==> src/rtl/alu_decoder.sv <==
// MIPS instruction decoder producing ALU control fields, with a two-entry
// (main + skid) output buffer on a valid/ready handshake.
module alu_decoder (
    input  logic        clk,
    input  logic        rst_n,
    input  logic [31:0] Instr_in,
    input  logic        Valid_in,
    output logic        Ready_out,
    output logic        Valid_out,
    input  logic        Ready_in,
    input  logic        Flush_in,
    output logic [5:0]  Func_out,
    output logic [4:0]  Rs_out,
    output logic [4:0]  Rt_out,
    output logic [4:0]  Rd_out,
    output logic [31:0] Imm_out,
    output logic        AluSrcB_out,
    output logic        ShamtSel_out,
    output logic        RegWrite_out,
    output logic        MemRead_out,
    output logic        MemWrite_out,
    output logic        Illegal_out
);

    typedef struct packed {
        logic [5:0]  func;
        logic [4:0]  rs;
        logic [4:0]  rt;
        logic [4:0]  rd;
        logic [31:0] imm;
        logic        alu_src_b;
        logic        shamt_sel;
        logic        reg_write;
        logic        mem_read;
        logic        mem_write;
        logic        illegal;
    } dec_t;

    typedef enum logic [1:0] {EMPTY, ONE, TWO} state_t;

    localparam logic [5:0] FUNC_PASS_B = 6'b010000;

    logic [5:0]  opcode;
    logic [5:0]  funct;
    logic [4:0]  rs_f;
    logic [4:0]  rt_f;
    logic [4:0]  rd_f;
    logic [4:0]  shamt_f;
    logic [31:0] imm_sext;
    logic [31:0] imm_zext;

    assign opcode   = Instr_in[31:26];
    assign rs_f     = Instr_in[25:21];
    assign rt_f     = Instr_in[20:16];
    assign rd_f     = Instr_in[15:11];
    assign shamt_f  = Instr_in[10:6];
    assign funct    = Instr_in[5:0];
    assign imm_sext = {{16{Instr_in[15]}}, Instr_in[15:0]};
    assign imm_zext = {16'h0000, Instr_in[15:0]};

    dec_t dec_d;

    always_comb begin
        // NOTE: every field gets a default before the case so no path leaves
        // a variable unassigned, which would otherwise infer a latch.
        dec_d      = '0;
        dec_d.rs   = rs_f;
        dec_d.rt   = rt_f;
        dec_d.func = FUNC_PASS_B;
        unique case (opcode)
            6'b000000: begin
                unique case (funct)
                    6'b000000, 6'b000010, 6'b000011: begin
                        dec_d.func      = funct;
                        dec_d.imm       = {27'd0, shamt_f};
                        dec_d.shamt_sel = 1'b1;
                        dec_d.reg_write = 1'b1;
                        dec_d.rd        = rd_f;
                    end
                    6'b000100, 6'b000110, 6'b000111,
                    6'b100000, 6'b100001, 6'b100010, 6'b100011,
                    6'b100100, 6'b100101, 6'b100110, 6'b100111,
                    6'b101010, 6'b101011: begin
                        dec_d.func      = funct;
                        dec_d.reg_write = 1'b1;
                        dec_d.rd        = rd_f;
                    end
                    6'b001000: begin
                        dec_d.func = 6'b111011;
                        dec_d.rd   = rd_f;
                    end
                    6'b001001: begin
                        dec_d.func      = 6'b111011;
                        dec_d.reg_write = 1'b1;
                        dec_d.rd        = rd_f;
                    end
                    default: dec_d.illegal = 1'b1;
                endcase
            end
            6'b000001: begin
                if (rt_f == 5'd0) begin
                    dec_d.func = 6'b111000;
                    dec_d.imm  = imm_sext;
                end else if (rt_f == 5'd1) begin
                    dec_d.func = 6'b111001;
                    dec_d.imm  = imm_sext;
                end else begin
                    dec_d.illegal = 1'b1;
                end
            end
            6'b000010: begin
                dec_d.func = 6'b111010;
                dec_d.imm  = {6'd0, Instr_in[25:0]};
            end
            6'b000011: begin
                dec_d.func      = 6'b111010;
                dec_d.imm       = {6'd0, Instr_in[25:0]};
                dec_d.reg_write = 1'b1;
                dec_d.rd        = 5'd31;
            end
            6'b000100, 6'b000101, 6'b000110, 6'b000111: begin
                // Branch codes 1111xx reuse the low opcode bits directly.
                dec_d.func = {4'b1111, opcode[1:0]};
                dec_d.imm  = imm_sext;
            end
            6'b001000, 6'b001001, 6'b001010, 6'b001011,
            6'b001100, 6'b001101, 6'b001110: begin
                unique case (opcode[2:0])
                    3'b000:  dec_d.func = 6'b100000;
                    3'b001:  dec_d.func = 6'b100001;
                    3'b010:  dec_d.func = 6'b101010;
                    3'b011:  dec_d.func = 6'b101011;
                    3'b100:  dec_d.func = 6'b100100;
                    3'b101:  dec_d.func = 6'b100101;
                    default: dec_d.func = 6'b100110;
                endcase
                dec_d.imm       = opcode[2] ? imm_zext : imm_sext;
                dec_d.alu_src_b = 1'b1;
                dec_d.reg_write = 1'b1;
                dec_d.rd        = rt_f;
            end
            6'b001111: begin
                dec_d.imm       = {Instr_in[15:0], 16'h0000};
                dec_d.alu_src_b = 1'b1;
                dec_d.reg_write = 1'b1;
                dec_d.rd        = rt_f;
            end
            6'b100011: begin
                dec_d.func      = 6'b100000;
                dec_d.imm       = imm_sext;
                dec_d.alu_src_b = 1'b1;
                dec_d.reg_write = 1'b1;
                dec_d.mem_read  = 1'b1;
                dec_d.rd        = rt_f;
            end
            6'b101011: begin
                dec_d.func      = 6'b100000;
                dec_d.imm       = imm_sext;
                dec_d.alu_src_b = 1'b1;
                dec_d.mem_write = 1'b1;
            end
            default: dec_d.illegal = 1'b1;
        endcase
    end

    state_t state_q, state_d;
    dec_t   main_q, skid_q;
    logic   ready_q;
    logic   accept;
    logic   load_main;
    logic   load_skid;
    logic   move_skid;

    assign accept = Valid_in && ready_q;

    always_comb begin
        state_d   = state_q;
        load_main = 1'b0;
        load_skid = 1'b0;
        move_skid = 1'b0;
        if (Flush_in) begin
            state_d = EMPTY;
        end else begin
            unique case (state_q)
                EMPTY: begin
                    if (accept) begin
                        state_d   = ONE;
                        load_main = 1'b1;
                    end
                end
                ONE: begin
                    if (accept && Ready_in) begin
                        load_main = 1'b1;
                    end else if (accept) begin
                        state_d   = TWO;
                        load_skid = 1'b1;
                    end else if (Ready_in) begin
                        state_d = EMPTY;
                    end
                end
                TWO: begin
                    if (Ready_in) begin
                        state_d   = ONE;
                        move_skid = 1'b1;
                    end
                end
                default: state_d = EMPTY;
            endcase
        end
    end

    // NOTE: state and payload update with non-blocking assignments so every
    // register samples pre-edge values regardless of statement order.
    always_ff @(posedge clk) begin
        if (!rst_n) begin
            state_q <= EMPTY;
            ready_q <= 1'b1;
            // NOTE: payload registers are cleared only because the outputs
            // must read zero out of reset; a pure data buffer would not need it.
            main_q  <= '0;
            skid_q  <= '0;
        end else begin
            state_q <= state_d;
            ready_q <= (state_d != TWO);
            if (load_main) begin
                main_q <= dec_d;
            end else if (move_skid) begin
                main_q <= skid_q;
            end
            if (load_skid) begin
                skid_q <= dec_d;
            end
        end
    end

    assign Valid_out    = (state_q != EMPTY);
    assign Ready_out    = ready_q;
    assign Func_out     = main_q.func;
    assign Rs_out       = main_q.rs;
    assign Rt_out       = main_q.rt;
    assign Rd_out       = main_q.rd;
    assign Imm_out      = main_q.imm;
    assign AluSrcB_out  = main_q.alu_src_b;
    assign ShamtSel_out = main_q.shamt_sel;
    assign RegWrite_out = main_q.reg_write;
    assign MemRead_out  = main_q.mem_read;
    assign MemWrite_out = main_q.mem_write;
    assign Illegal_out  = main_q.illegal;

endmodule

==> config.mk <==
export PLATFORM = ihp-sg13g2
export DESIGN_NAME = alu_decoder
export DESIGN_NICKNAME = d
export VERILOG_FILES = /design/src/rtl/alu_decoder.sv
export SDC_FILE = /design/constraint.sdc
export NUM_CORES = 1
export LEC_CHECK = 0
export ABC_AREA = 1
export BUFFER_PORTS_ARGS = -buffer_cell sg13g2_buf_2
export CAP_MARGIN = 30
export CORE_AREA = 35 35 186 189
export CTS_BUF_LIST = sg13g2_buf_8 sg13g2_buf_16
export CTS_CLUSTER_DIAMETER = 120
export DETAILED_ROUTE_END_ITERATION = 16
export DIE_AREA = 0 0 221 224
export GPL_TIMING_DRIVEN = 0
export PLACE_DENSITY_LB_ADDON = 0.25
export SYNTH_ARGS = -nofsm -noshare
export SYNTH_HDL_FRONTEND = slang
export SYNTH_SLANG_ARGS = --single-unit
==> constraint.sdc <==
create_clock -name clk -period 1.4 [get_ports clk]
set_input_delay 0.14 -clock clk [delete_from_list [all_inputs] [get_ports clk]]
set_output_delay 0.14 -clock clk [all_outputs]
set_load 0.02 [all_outputs]
Word level (Yosys, flattened, before mapping):

Cells that the tools add are included.

* output and inout port bits: 61
* logic and storage cells: 132
* register bits after elaboration: 121
* bits of input ports: 37

* muxes and demuxes: 42
* reduce and logical (&&, ||, !) cells: 23
* eq/ne operators: 43

Operators with widths (count)
* $pmux 32 s6: 1
* $mux 59: 2
* $mux 32: 3
* $eq 6x6->1 const B: 12
* $eq 6x4->1 const B: 10
* $eq 6x3->1 const B: 7
* $pmux 6 s6: 1
* $reduce_or 16->1: 2
* $eq 6x2->1 const B: 4
* $pmux 4 s6: 1
* $reduce_or 10->1: 2
* $mux 1: 18
* $reduce_or 18->1: 1
* $reduce_or 17->1: 1
* $pmux 5 s3: 1
* $logic_not 6->1: 2
* $mux 2: 6
* $mux 6: 2
* $pmux 6 s2: 1
* $mux 5: 2
* $reduce_or 9->1: 1
* $reduce_or 7->1: 1
* $eq 3x2->1 const B: 2
* $eq 3x3->1 const B: 2
* other kinds (18): 23

Logic depth before layout (Yosys ltp):

Gate-level depths: netlist of run 1.

* depth in word-level cells: 6
* mapped depth: 12

Least setup slack after synthesis of run 1:

No wires, ideal clock.

* path kind: reg-to-reg
* start: register ready_q, in the netlist Ready_out
* end: register main_q (netlist bit Imm_out[10])
* cell stages (with the launch flop): 11
* path slack: 0.288 ns
* arrival: 0.986 ns
* required time: 1.274 ns
* cells stage by stage: dfrbpq_1 > nand2_1 > nor2b_1 > nand2b_1 > buf_1 > nand2_1 > buf_4 > inv_2 > buf_4 > a22oi_1 > a21oi_1

* cells in the longest elaborated chain, start to end: 6
* elaborated cells between the ends (all ways): 8

Ends and longest elaborated chain
* start, declared: RTL line 168 `logic ready_q;`
* start signal, assigned: RTL line 224 `ready_q <= (state_d != TWO);`
* $logic_and 1x1->1 (*): RTL line 174 `assign accept = Valid_in && ready_q;`
* $logic_and 1x1->1: RTL line 192 `if (accept && Ready_in) begin`
* $mux 1: RTL line 192
* $pmux 1 s2 (*): RTL line 184 `unique case (state_q)`
* $mux 1 (*): RTL line 181 `if (Flush_in) begin`
* $mux 59 or $reduce_bool 2->1 (tied branches)
* end signal, assigned: RTL line 228 `main_q <= skid_q;`
* end, declared: RTL line 167 `dec_t main_q, skid_q;`

Mark *: on every way between the ends. The rest lies on a longest branch, timed or not.
A chain may end at the register's enable or synchronous reset.

Worst setup path in the final report of run 1:

* start: input Instr_in[5]
* end: register main_q (netlist bit Rd_out[4])

* cells in the longest elaborated chain, start to end: 5
* elaborated cells between the ends (all ways): 22

Ends and longest elaborated chain
* start, declared: RTL line 6 `input logic [31:0] Instr_in,`
* $eq 6x4->1 (tied with other cells): RTL line 72 `unique case (funct)`
* $reduce_or 18->1 (no line) (*)
* $mux 5 (*): RTL line 72
* $pmux 5 s3 (*): RTL line 70 `unique case (opcode)`
* $mux 59 (*): RTL line 225 `if (load_main) begin`

Marked as above.

==> out/results.txt, run 1 <==
status - complete, but fails checks
failing checks - fanout limit
Max Freq - 0.744 GHz
min cycle time layout - 1.34 ns
placed cell count - 1,012
post-route antenna net violation count - 0
Clock Path Buffers - 3
final slew viol count - 0
Final Wtd Congestion - 0.521
drt first pass iters - 4
Synth Register Bits - 121
synth top area cells - dfrbpq_1 (53%), o21ai_1 (9.1%), a21oi_1 (8.6%), nand2_1 (6.3%), nor2_1 (6.0%)
first-pass GRT wire length - 46,200 microns
most frequent CP cell - nand2_1
tap cells - 0
Post-Synthesis Cells - 746
Post-synth top cells - dfrbpq_1 (121), o21ai_1 (112), a21oi_1 (106)
Critical Path RT - 1.65 ns
detailed-route via count - 6,421
most common cell in the netlist - dfrbpq_1
Worst Tran Pin Value - 0.271 ns
Clock transition at path regs - 0.02 ns
share of the synthesized area in the top cell type - 52.9%
Cell variety after synth - 27
slowest stage delay, CP - 0.37 ns
gr usage total - 8.33%
die area - 49,500 sq um
clock latency at the later pin of the worst-skew pair - 0.37 ns
largest area contributor in the netlist - dfrbpq_1
TritonCTS clock tree - built
leakage - 0.563 uW
PD cells - 665 nW/um^2
Cell Count, Final, Fillers Out - 1,093
Post-route DRC - 0
Synth Area per Inst - 15.0 sq um
CP Class - in -> reg
Antenna diodes - 0
worst-path fanout max - 7
Site Rows - 40
core box area - 22,800 sq um
Routed wire per std cell - 28.8 microns
TNS Setup - 0 ns
fillcell total - 1,146
post-synthesis sequential area ratio - 52.9%
final net count - 1,125
height of the die - 224 microns
Worst VDD drop - 10.3 mV
Num CTS Buffers - 49
synth warn - 1
total clock sinks - 121
initial antenna violation count - 0
clk root buf - buf_8
DP HPWL - 24,600 microns
Top Ports - 98
Initial Util - 49.2%
Layout Skew - 0.00794 ns
Finished Core Util - 67.8%
CP max stage cell - dlygate4sd3_1
worst-path cell chain - dlygate4sd3_1 -> buf_2 -> nor2_2 -> nand3_1 -> nand2_1 -> nand2_1 -> a21oi_2 -> inv_2 -> o21ai_1 -> nor2_1 -> nor2b_1
vias in the first global route - 6,299
Max-Cap Viols - 0
fin crit share - 96.0%
Synth Flop Type - dfrbpq_1
H-tree levels - 5
share of cells above drive strength 1 - 19.6%
WL final - 31,500 microns
nature of the critical path endpoint - flop
die width - 221 microns
final global-route overflow total - 0
Worst slew margin - 89.2%
critical path startpoint category - primary input
PortBufs - 96
Area Growth Syn to Fin - 37.9%
final hold violations - 0
Mapped Area - 11,200 sq um
initial drt markers - 396
Hold WS - 0.0199 ns
final setup fails - 0
largest net degree at the start of global routing - 17
routed vias/inst - 5.87
arrival time at the worst endpoint - 1.59 ns
unrepaired setup endpoints after global routing - true
max-fanout violation count - 1
worst hold path class - in -> reg
[path summary, 6_finish.rpt]
path,start,end,slack (ns),cells after the start
max,Instr_in[5],Rd_out[4]$_SDFFE_PN0P_,0.06,11
min,Instr_in[6],Imm_out[6]$_SDFFE_PN0P_,0.02,3
max reg2reg,state_q[1]$_SDFF_PN0_,skid_q[41]$_SDFFE_PN0P_,0.10,10
min reg2reg,skid_q[43]$_SDFFE_PN0P_,skid_q[43]$_SDFFE_PN0P_,0.29,2
[power breakdown]
group	internal, uW	switching, uW
clock	3400	1360
sequential	4810	32.5
combinational	248	419
[critical path: cells and delay by family]
| family | cells | cell delay [ns] |
|---|---|---|
| buffers and inverters | 3 | 0.56 |
| and+or+nand+nor | 6 | 0.51 |
| AOI/OAI and AO/OA | 2 | 0.37 |
[stage by stage]
stage / area (sq um) / power [uW] / worst slack, ns
CTS: 15300 / 10300 / 0.00514
finish: 15400 / 10300 / 0.0562
global route: 15400 / 10500 / -0.00941
detailed placement: 13300 / 5470 / -0.593
floorplan: 12100 / 5200 / 0.288
global placement: 12900 / 5430 / -0.0326
[routing by layer]
metal | routed length (microns) | vias up | global-route usage, % | part of all wire (%)
Metal5 | 17 | - | 0 | 0.054
Metal1 | - | 3188 | - | -
Metal3 | 14100 | 230 | 13.6 | 45
Metal2 | 16000 | 2999 | 20.3 | 51
Metal4 | 1300 | 4 | 0.0601 | 4.1
[final cells by class]
| cell class | count | area [sq um] | area share, % |
|---|---|---|---|
| Clock buffer | 49 | 1500 | 9.74 |
| Sequential cell | 121 | 5930 | 38.4 |
| Clock inverter | 7 | 38.1 | 0.247 |
| Timing Repair Buffer | 173 | 1780 | 11.5 |
| Tie cell | 121 | 878 | 5.68 |
| Multi-Input combinational cell | 516 | 4500 | 29.1 |
| Inverter | 53 | 314 | 2.03 |
| Buffer | 53 | 504 | 3.26 |
[registers in the layout, summed over array words and instances, names as in the netlist]
| signal | cells |
|---|---|
| skid_q | 59 |
| Imm_out | 32 |
| Func_out | 6 |
| Rd_out | 5 |
| Rs_out | 5 |
| Rt_out | 5 |
| state_q | 2 |
| AluSrcB_out | 1 |
| Illegal_out | 1 |
| MemRead_out | 1 |
| MemWrite_out | 1 |
| Ready_out | 1 |
| RegWrite_out | 1 |
| ShamtSel_out | 1 |
[cell families (layout without fill, tap and decap cells)]
kind of cell    after synthesis  count (layout)  share of synthesized area (%)
compound gates              260             260                           22.0
buf+inv                     108             335                           7.14
flops                       121             121                           52.9
other cells                   1             121                         0.0648
simple gates                256             256                           17.9
[cells in the final DEF, fill, tap and decap left out, types with 2 or more instances in the layout]
| cell type | count |
|---|---|
| a21o_1 | 2 |
| a21oi_1 | 106 |
| a221oi_1 | 7 |
| a22oi_1 | 32 |
| and2_1 | 2 |
| buf_1 | 70 |
| buf_16 | 17 |
| buf_2 | 118 |
| buf_4 | 10 |
| buf_8 | 43 |
| dfrbpq_1 | 120 |
| dlygate4sd3_1 | 17 |
| inv_1 | 54 |
| inv_2 | 4 |
| nand2_1 | 95 |
| nand2_2 | 8 |
| nand2b_1 | 5 |
| nand3_1 | 24 |
| nor2_1 | 88 |
| nor2_2 | 6 |
| nor2b_1 | 16 |
| nor2b_2 | 2 |
| nor3_1 | 7 |
| o21ai_1 | 112 |
| tiehi | 121 |
[repair_timing]
item / CTS / global route
gates resized for setup: 31 / 33
hold endpoints to repair: 22 / 1
endpoints found under the setup margin: 94 / 87
pin swaps: 2 / 5
hold buffers: 16 / 1
setup buffers: 3 / 7
(Power assumes the default switching activity.)
==> run 2, diff against run 1 <==
--- a/config.mk
+++ b/config.mk
@@ -14,6 +14,7 @@
 export DETAILED_ROUTE_END_ITERATION = 16
 export DIE_AREA = 0 0 221 224
 export GPL_TIMING_DRIVEN = 0
+export HOLD_SLACK_MARGIN = 0.08
 export PLACE_DENSITY_LB_ADDON = 0.25
 export SYNTH_ARGS = -nofsm -noshare
 export SYNTH_HDL_FRONTEND = slang
==> run 2 against run 1 <==
Compared with the run above:
- the flow still finishes with violations (fanout limit)
- via count up 1.2%
- critical endpoint unchanged
- clock power about the same
- largest cell class unchanged
- design area up 1.4%
- power up 0.20%
- combinational power up 3.1%
- sequential share of layout area down 0.55 points
- clock skew up 0.0020 ns
- routed wire length up 0.76%
==> out/results.txt, run 2 (synthesis gave the netlist of run 1 again) <==
Post-route DRC - 0 (unchanged)
commonest non-fill, non-tap cell in the layout - tiehi (unchanged)
Clock Path Buffers - 3 (unchanged)
final slew viol count - 0 (unchanged)
slowest stage delay, CP - 0.37 ns (about the same)
TNS Setup - 0 ns (unchanged)
leakage - 0.553 uW (was 0.563 uW)
Sw Ratio - 17.7% (about the same)
WL final - 31,700 microns (was 31,500 microns)
routed vias/inst - 5.86 (was 5.87)
P_sw - 1820 uW (was 1810 uW)
Top Ports - 98 (unchanged)
final setup margin - 0.0633 ns (was 0.0562 ns)
Layout Skew - 0.00993 ns (was 0.00794 ns)
Routed wire per std cell - 28.6 microns (was 28.8 microns)
Final Wtd Congestion - 0.521 (unchanged)
Top reg by flops - skid_q (unchanged)
final net count - 1,141 (was 1,125)
critical path startpoint category - primary input (unchanged)
max reg flops - 59 (unchanged)
total clock sinks - 121 (unchanged)
placed cell count - 1,012 (unchanged)
Worst slew margin - 87.9% (was 89.2%)
Cell Int Power - 8470 uW (was 8450 uW)
nature of the critical path endpoint - flop (unchanged)
height of the die - 224 microns (unchanged)
worst-path cell chain - dlygate4sd3_1 -> buf_2 -> nor2_2 -> nand3_1 -> nand2_1 -> nand2_1 -> a21oi_2 -> inv_2 -> o21ai_1 -> nor2_1 -> nor2b_1 (unchanged)
sequential fraction of design power - 47.1% (about the same)
detailed-route via count - 6,497 (was 6,421)
tap cells - 0 (unchanged)
DP HPWL - 24,600 microns (unchanged)
Num CTS Buffers - 49 (unchanged)
PortBufs - 96 (unchanged)
CP bufs+invs - 3 (unchanged)
Hold WS - 0.105 ns (was 0.0199 ns)
vias in the first global route - 6,352 (was 6,299)
PD cells - 656 nW/um^2 (was 665 nW/um^2)
Comb power frac - 6.7% (was 6.5%)
max-fanout violation count - 1 (unchanged)
setup slack, reg-to-reg - 0.08 ns (was 0.10 ns)
Site Rows - 40 (unchanged)
first-pass GRT wire length - 46,500 microns (was 46,200 microns)
Placed Area - 13,300 sq um (unchanged)
failing checks - fanout limit (unchanged)
final setup fails - 0 (unchanged)
Max-Cap Viols - 0 (unchanged)
TritonCTS clock tree - built (unchanged)
die width - 221 microns (unchanged)
Initial Util - 49.2% (unchanged)
crit-path leading delay family - buffers and inverters (unchanged)
most frequent CP cell - nand2_1 (unchanged)
CP max stage cell - dlygate4sd3_1 (unchanged)
clk root buf - buf_8 (unchanged)
worst hold path class - in -> reg (unchanged)
Critical Path RT - 1.64 ns (was 1.65 ns)
gr usage total - 8.36% (was 8.33%)
largest net degree at the start of global routing - 17 (unchanged)
arrival time at the worst endpoint - 1.58 ns (was 1.59 ns)
min cycle time layout - 1.34 ns (about the same)
Antenna diodes - 0 (unchanged)
most frequent cells in the layout - tiehi (121), dfrbpq_1 (120), buf_2 (114), o21ai_1 (112), a21oi_1 (106) (was tiehi (121), dfrbpq_1 (120), buf_2 (118), o21ai_1 (112), a21oi_1 (106))
Worst Tran Pin Value - 0.303 ns (was 0.271 ns)
CP Class - in -> reg (unchanged)
share of cells above drive strength 1 - 18.8% (was 19.6%)
die area - 49,500 sq um (unchanged)
Clock transition at path regs - 0.02 ns (about the same)
final hold violations - 0 (unchanged)
Area Growth Syn to Fin - 39.9% (was 37.9%)
post-route antenna net violation count - 0 (unchanged)
initial antenna violation count - 0 (unchanged)
Cell Count, Final, Fillers Out - 1,109 (was 1,093)
final instance area - 15,700 sq um (was 15,400 sq um)
H-tree levels - 5 (unchanged)
final global-route overflow total - 0 (unchanged)
pre-CTS setup slack - -0.593 ns (unchanged)
fin crit share - 95.5% (was 96.0%)
clock latency at the later pin of the worst-skew pair - 0.37 ns (about the same)
clock power share - 46.3% (was 46.4%)
core box area - 22,800 sq um (unchanged)
Worst VDD drop - 13.9 mV (was 10.3 mV)
drt first pass iters - 5 (was 4)
status - complete, but fails checks (unchanged)
initial drt markers - 451 (was 396)
worst-path fanout max - 7 (unchanged)
Max Freq - 0.748 GHz (was 0.744 GHz)
run 2: final timing paths:
kind	from	to	cells after the start
max	Instr_in[5]	Rd_out[4]$_SDFFE_PN0P_	11
min	Instr_in[2]	skid_q[4]$_SDFFE_PN0P_	4
min reg2reg	skid_q[45]$_SDFFE_PN0P_	skid_q[45]$_SDFFE_PN0P_	2
max reg2reg	state_q[0]$_SDFF_PN0_	Imm_out[17]$_SDFFE_PN0P_	9
run 2: metal layers:
| metal | up-vias | track usage [%] | wire [microns] |
|---|---|---|---|
| Metal4 | 0 | 0.0601 | 1520 |
| Metal5 | - | 0 | 0 |
| Metal3 | 259 | 13.6 | 14100 |
| Metal1 | 3222 | - | - |
| Metal2 | 3016 | 20.4 | 16100 |
run 2: layout make-up:
cell class | instances | area (sq um)
Sequential cell | 121 | 5930
Fill cell | 1132 | 7120
Buffer | 54 | 524
Clock buffer | 49 | 1500
Clock inverter | 7 | 38.1
Multi-Input combinational cell | 516 | 4490
Tie cell | 121 | 878
Timing Repair Buffer | 188 | 1990
Inverter | 53 | 316
run 2: metrics by stage:
stage	total power (uW)	utilization, %
finish	10300	68.8
global placement	5430	56.8
detailed placement	5470	58.4
floorplan	5200	-
global route	10600	68.8
CTS	10300	67.9
run 2: power groups by stage:
stage / logic, uW / registers [uW] / clock network (uW)
2_1_floorplan: 283 / 4910 / 0
3_3_place_gp: 554 / 4870 / 0
3_5_place_dp: 590 / 4880 / 0
4_1_cts: 658 / 4840 / 4770
5_1_grt: 753 / 4850 / 4960
6_report: 688 / 4840 / 4760
run 2: tightest hold or removal path, delay by kind of cell:
| family | cells | cell delay [ns] |
|---|---|---|
| and+or+nand+nor | 2 | 0.13 |
| AOI/OAI and AO/OA | 1 | 0.08 |
| buffers and inverters | 1 | 0.08 |
run 2: timing repair:
action / CTS / global route
hold endpoints to repair: 51 / 0
setup endpoints to repair: 94 / 90
gates resized for setup: 31 / 32
setup buffers: 3 / 12
pin swaps: 2 / 6
hold buffers: 27 / 0
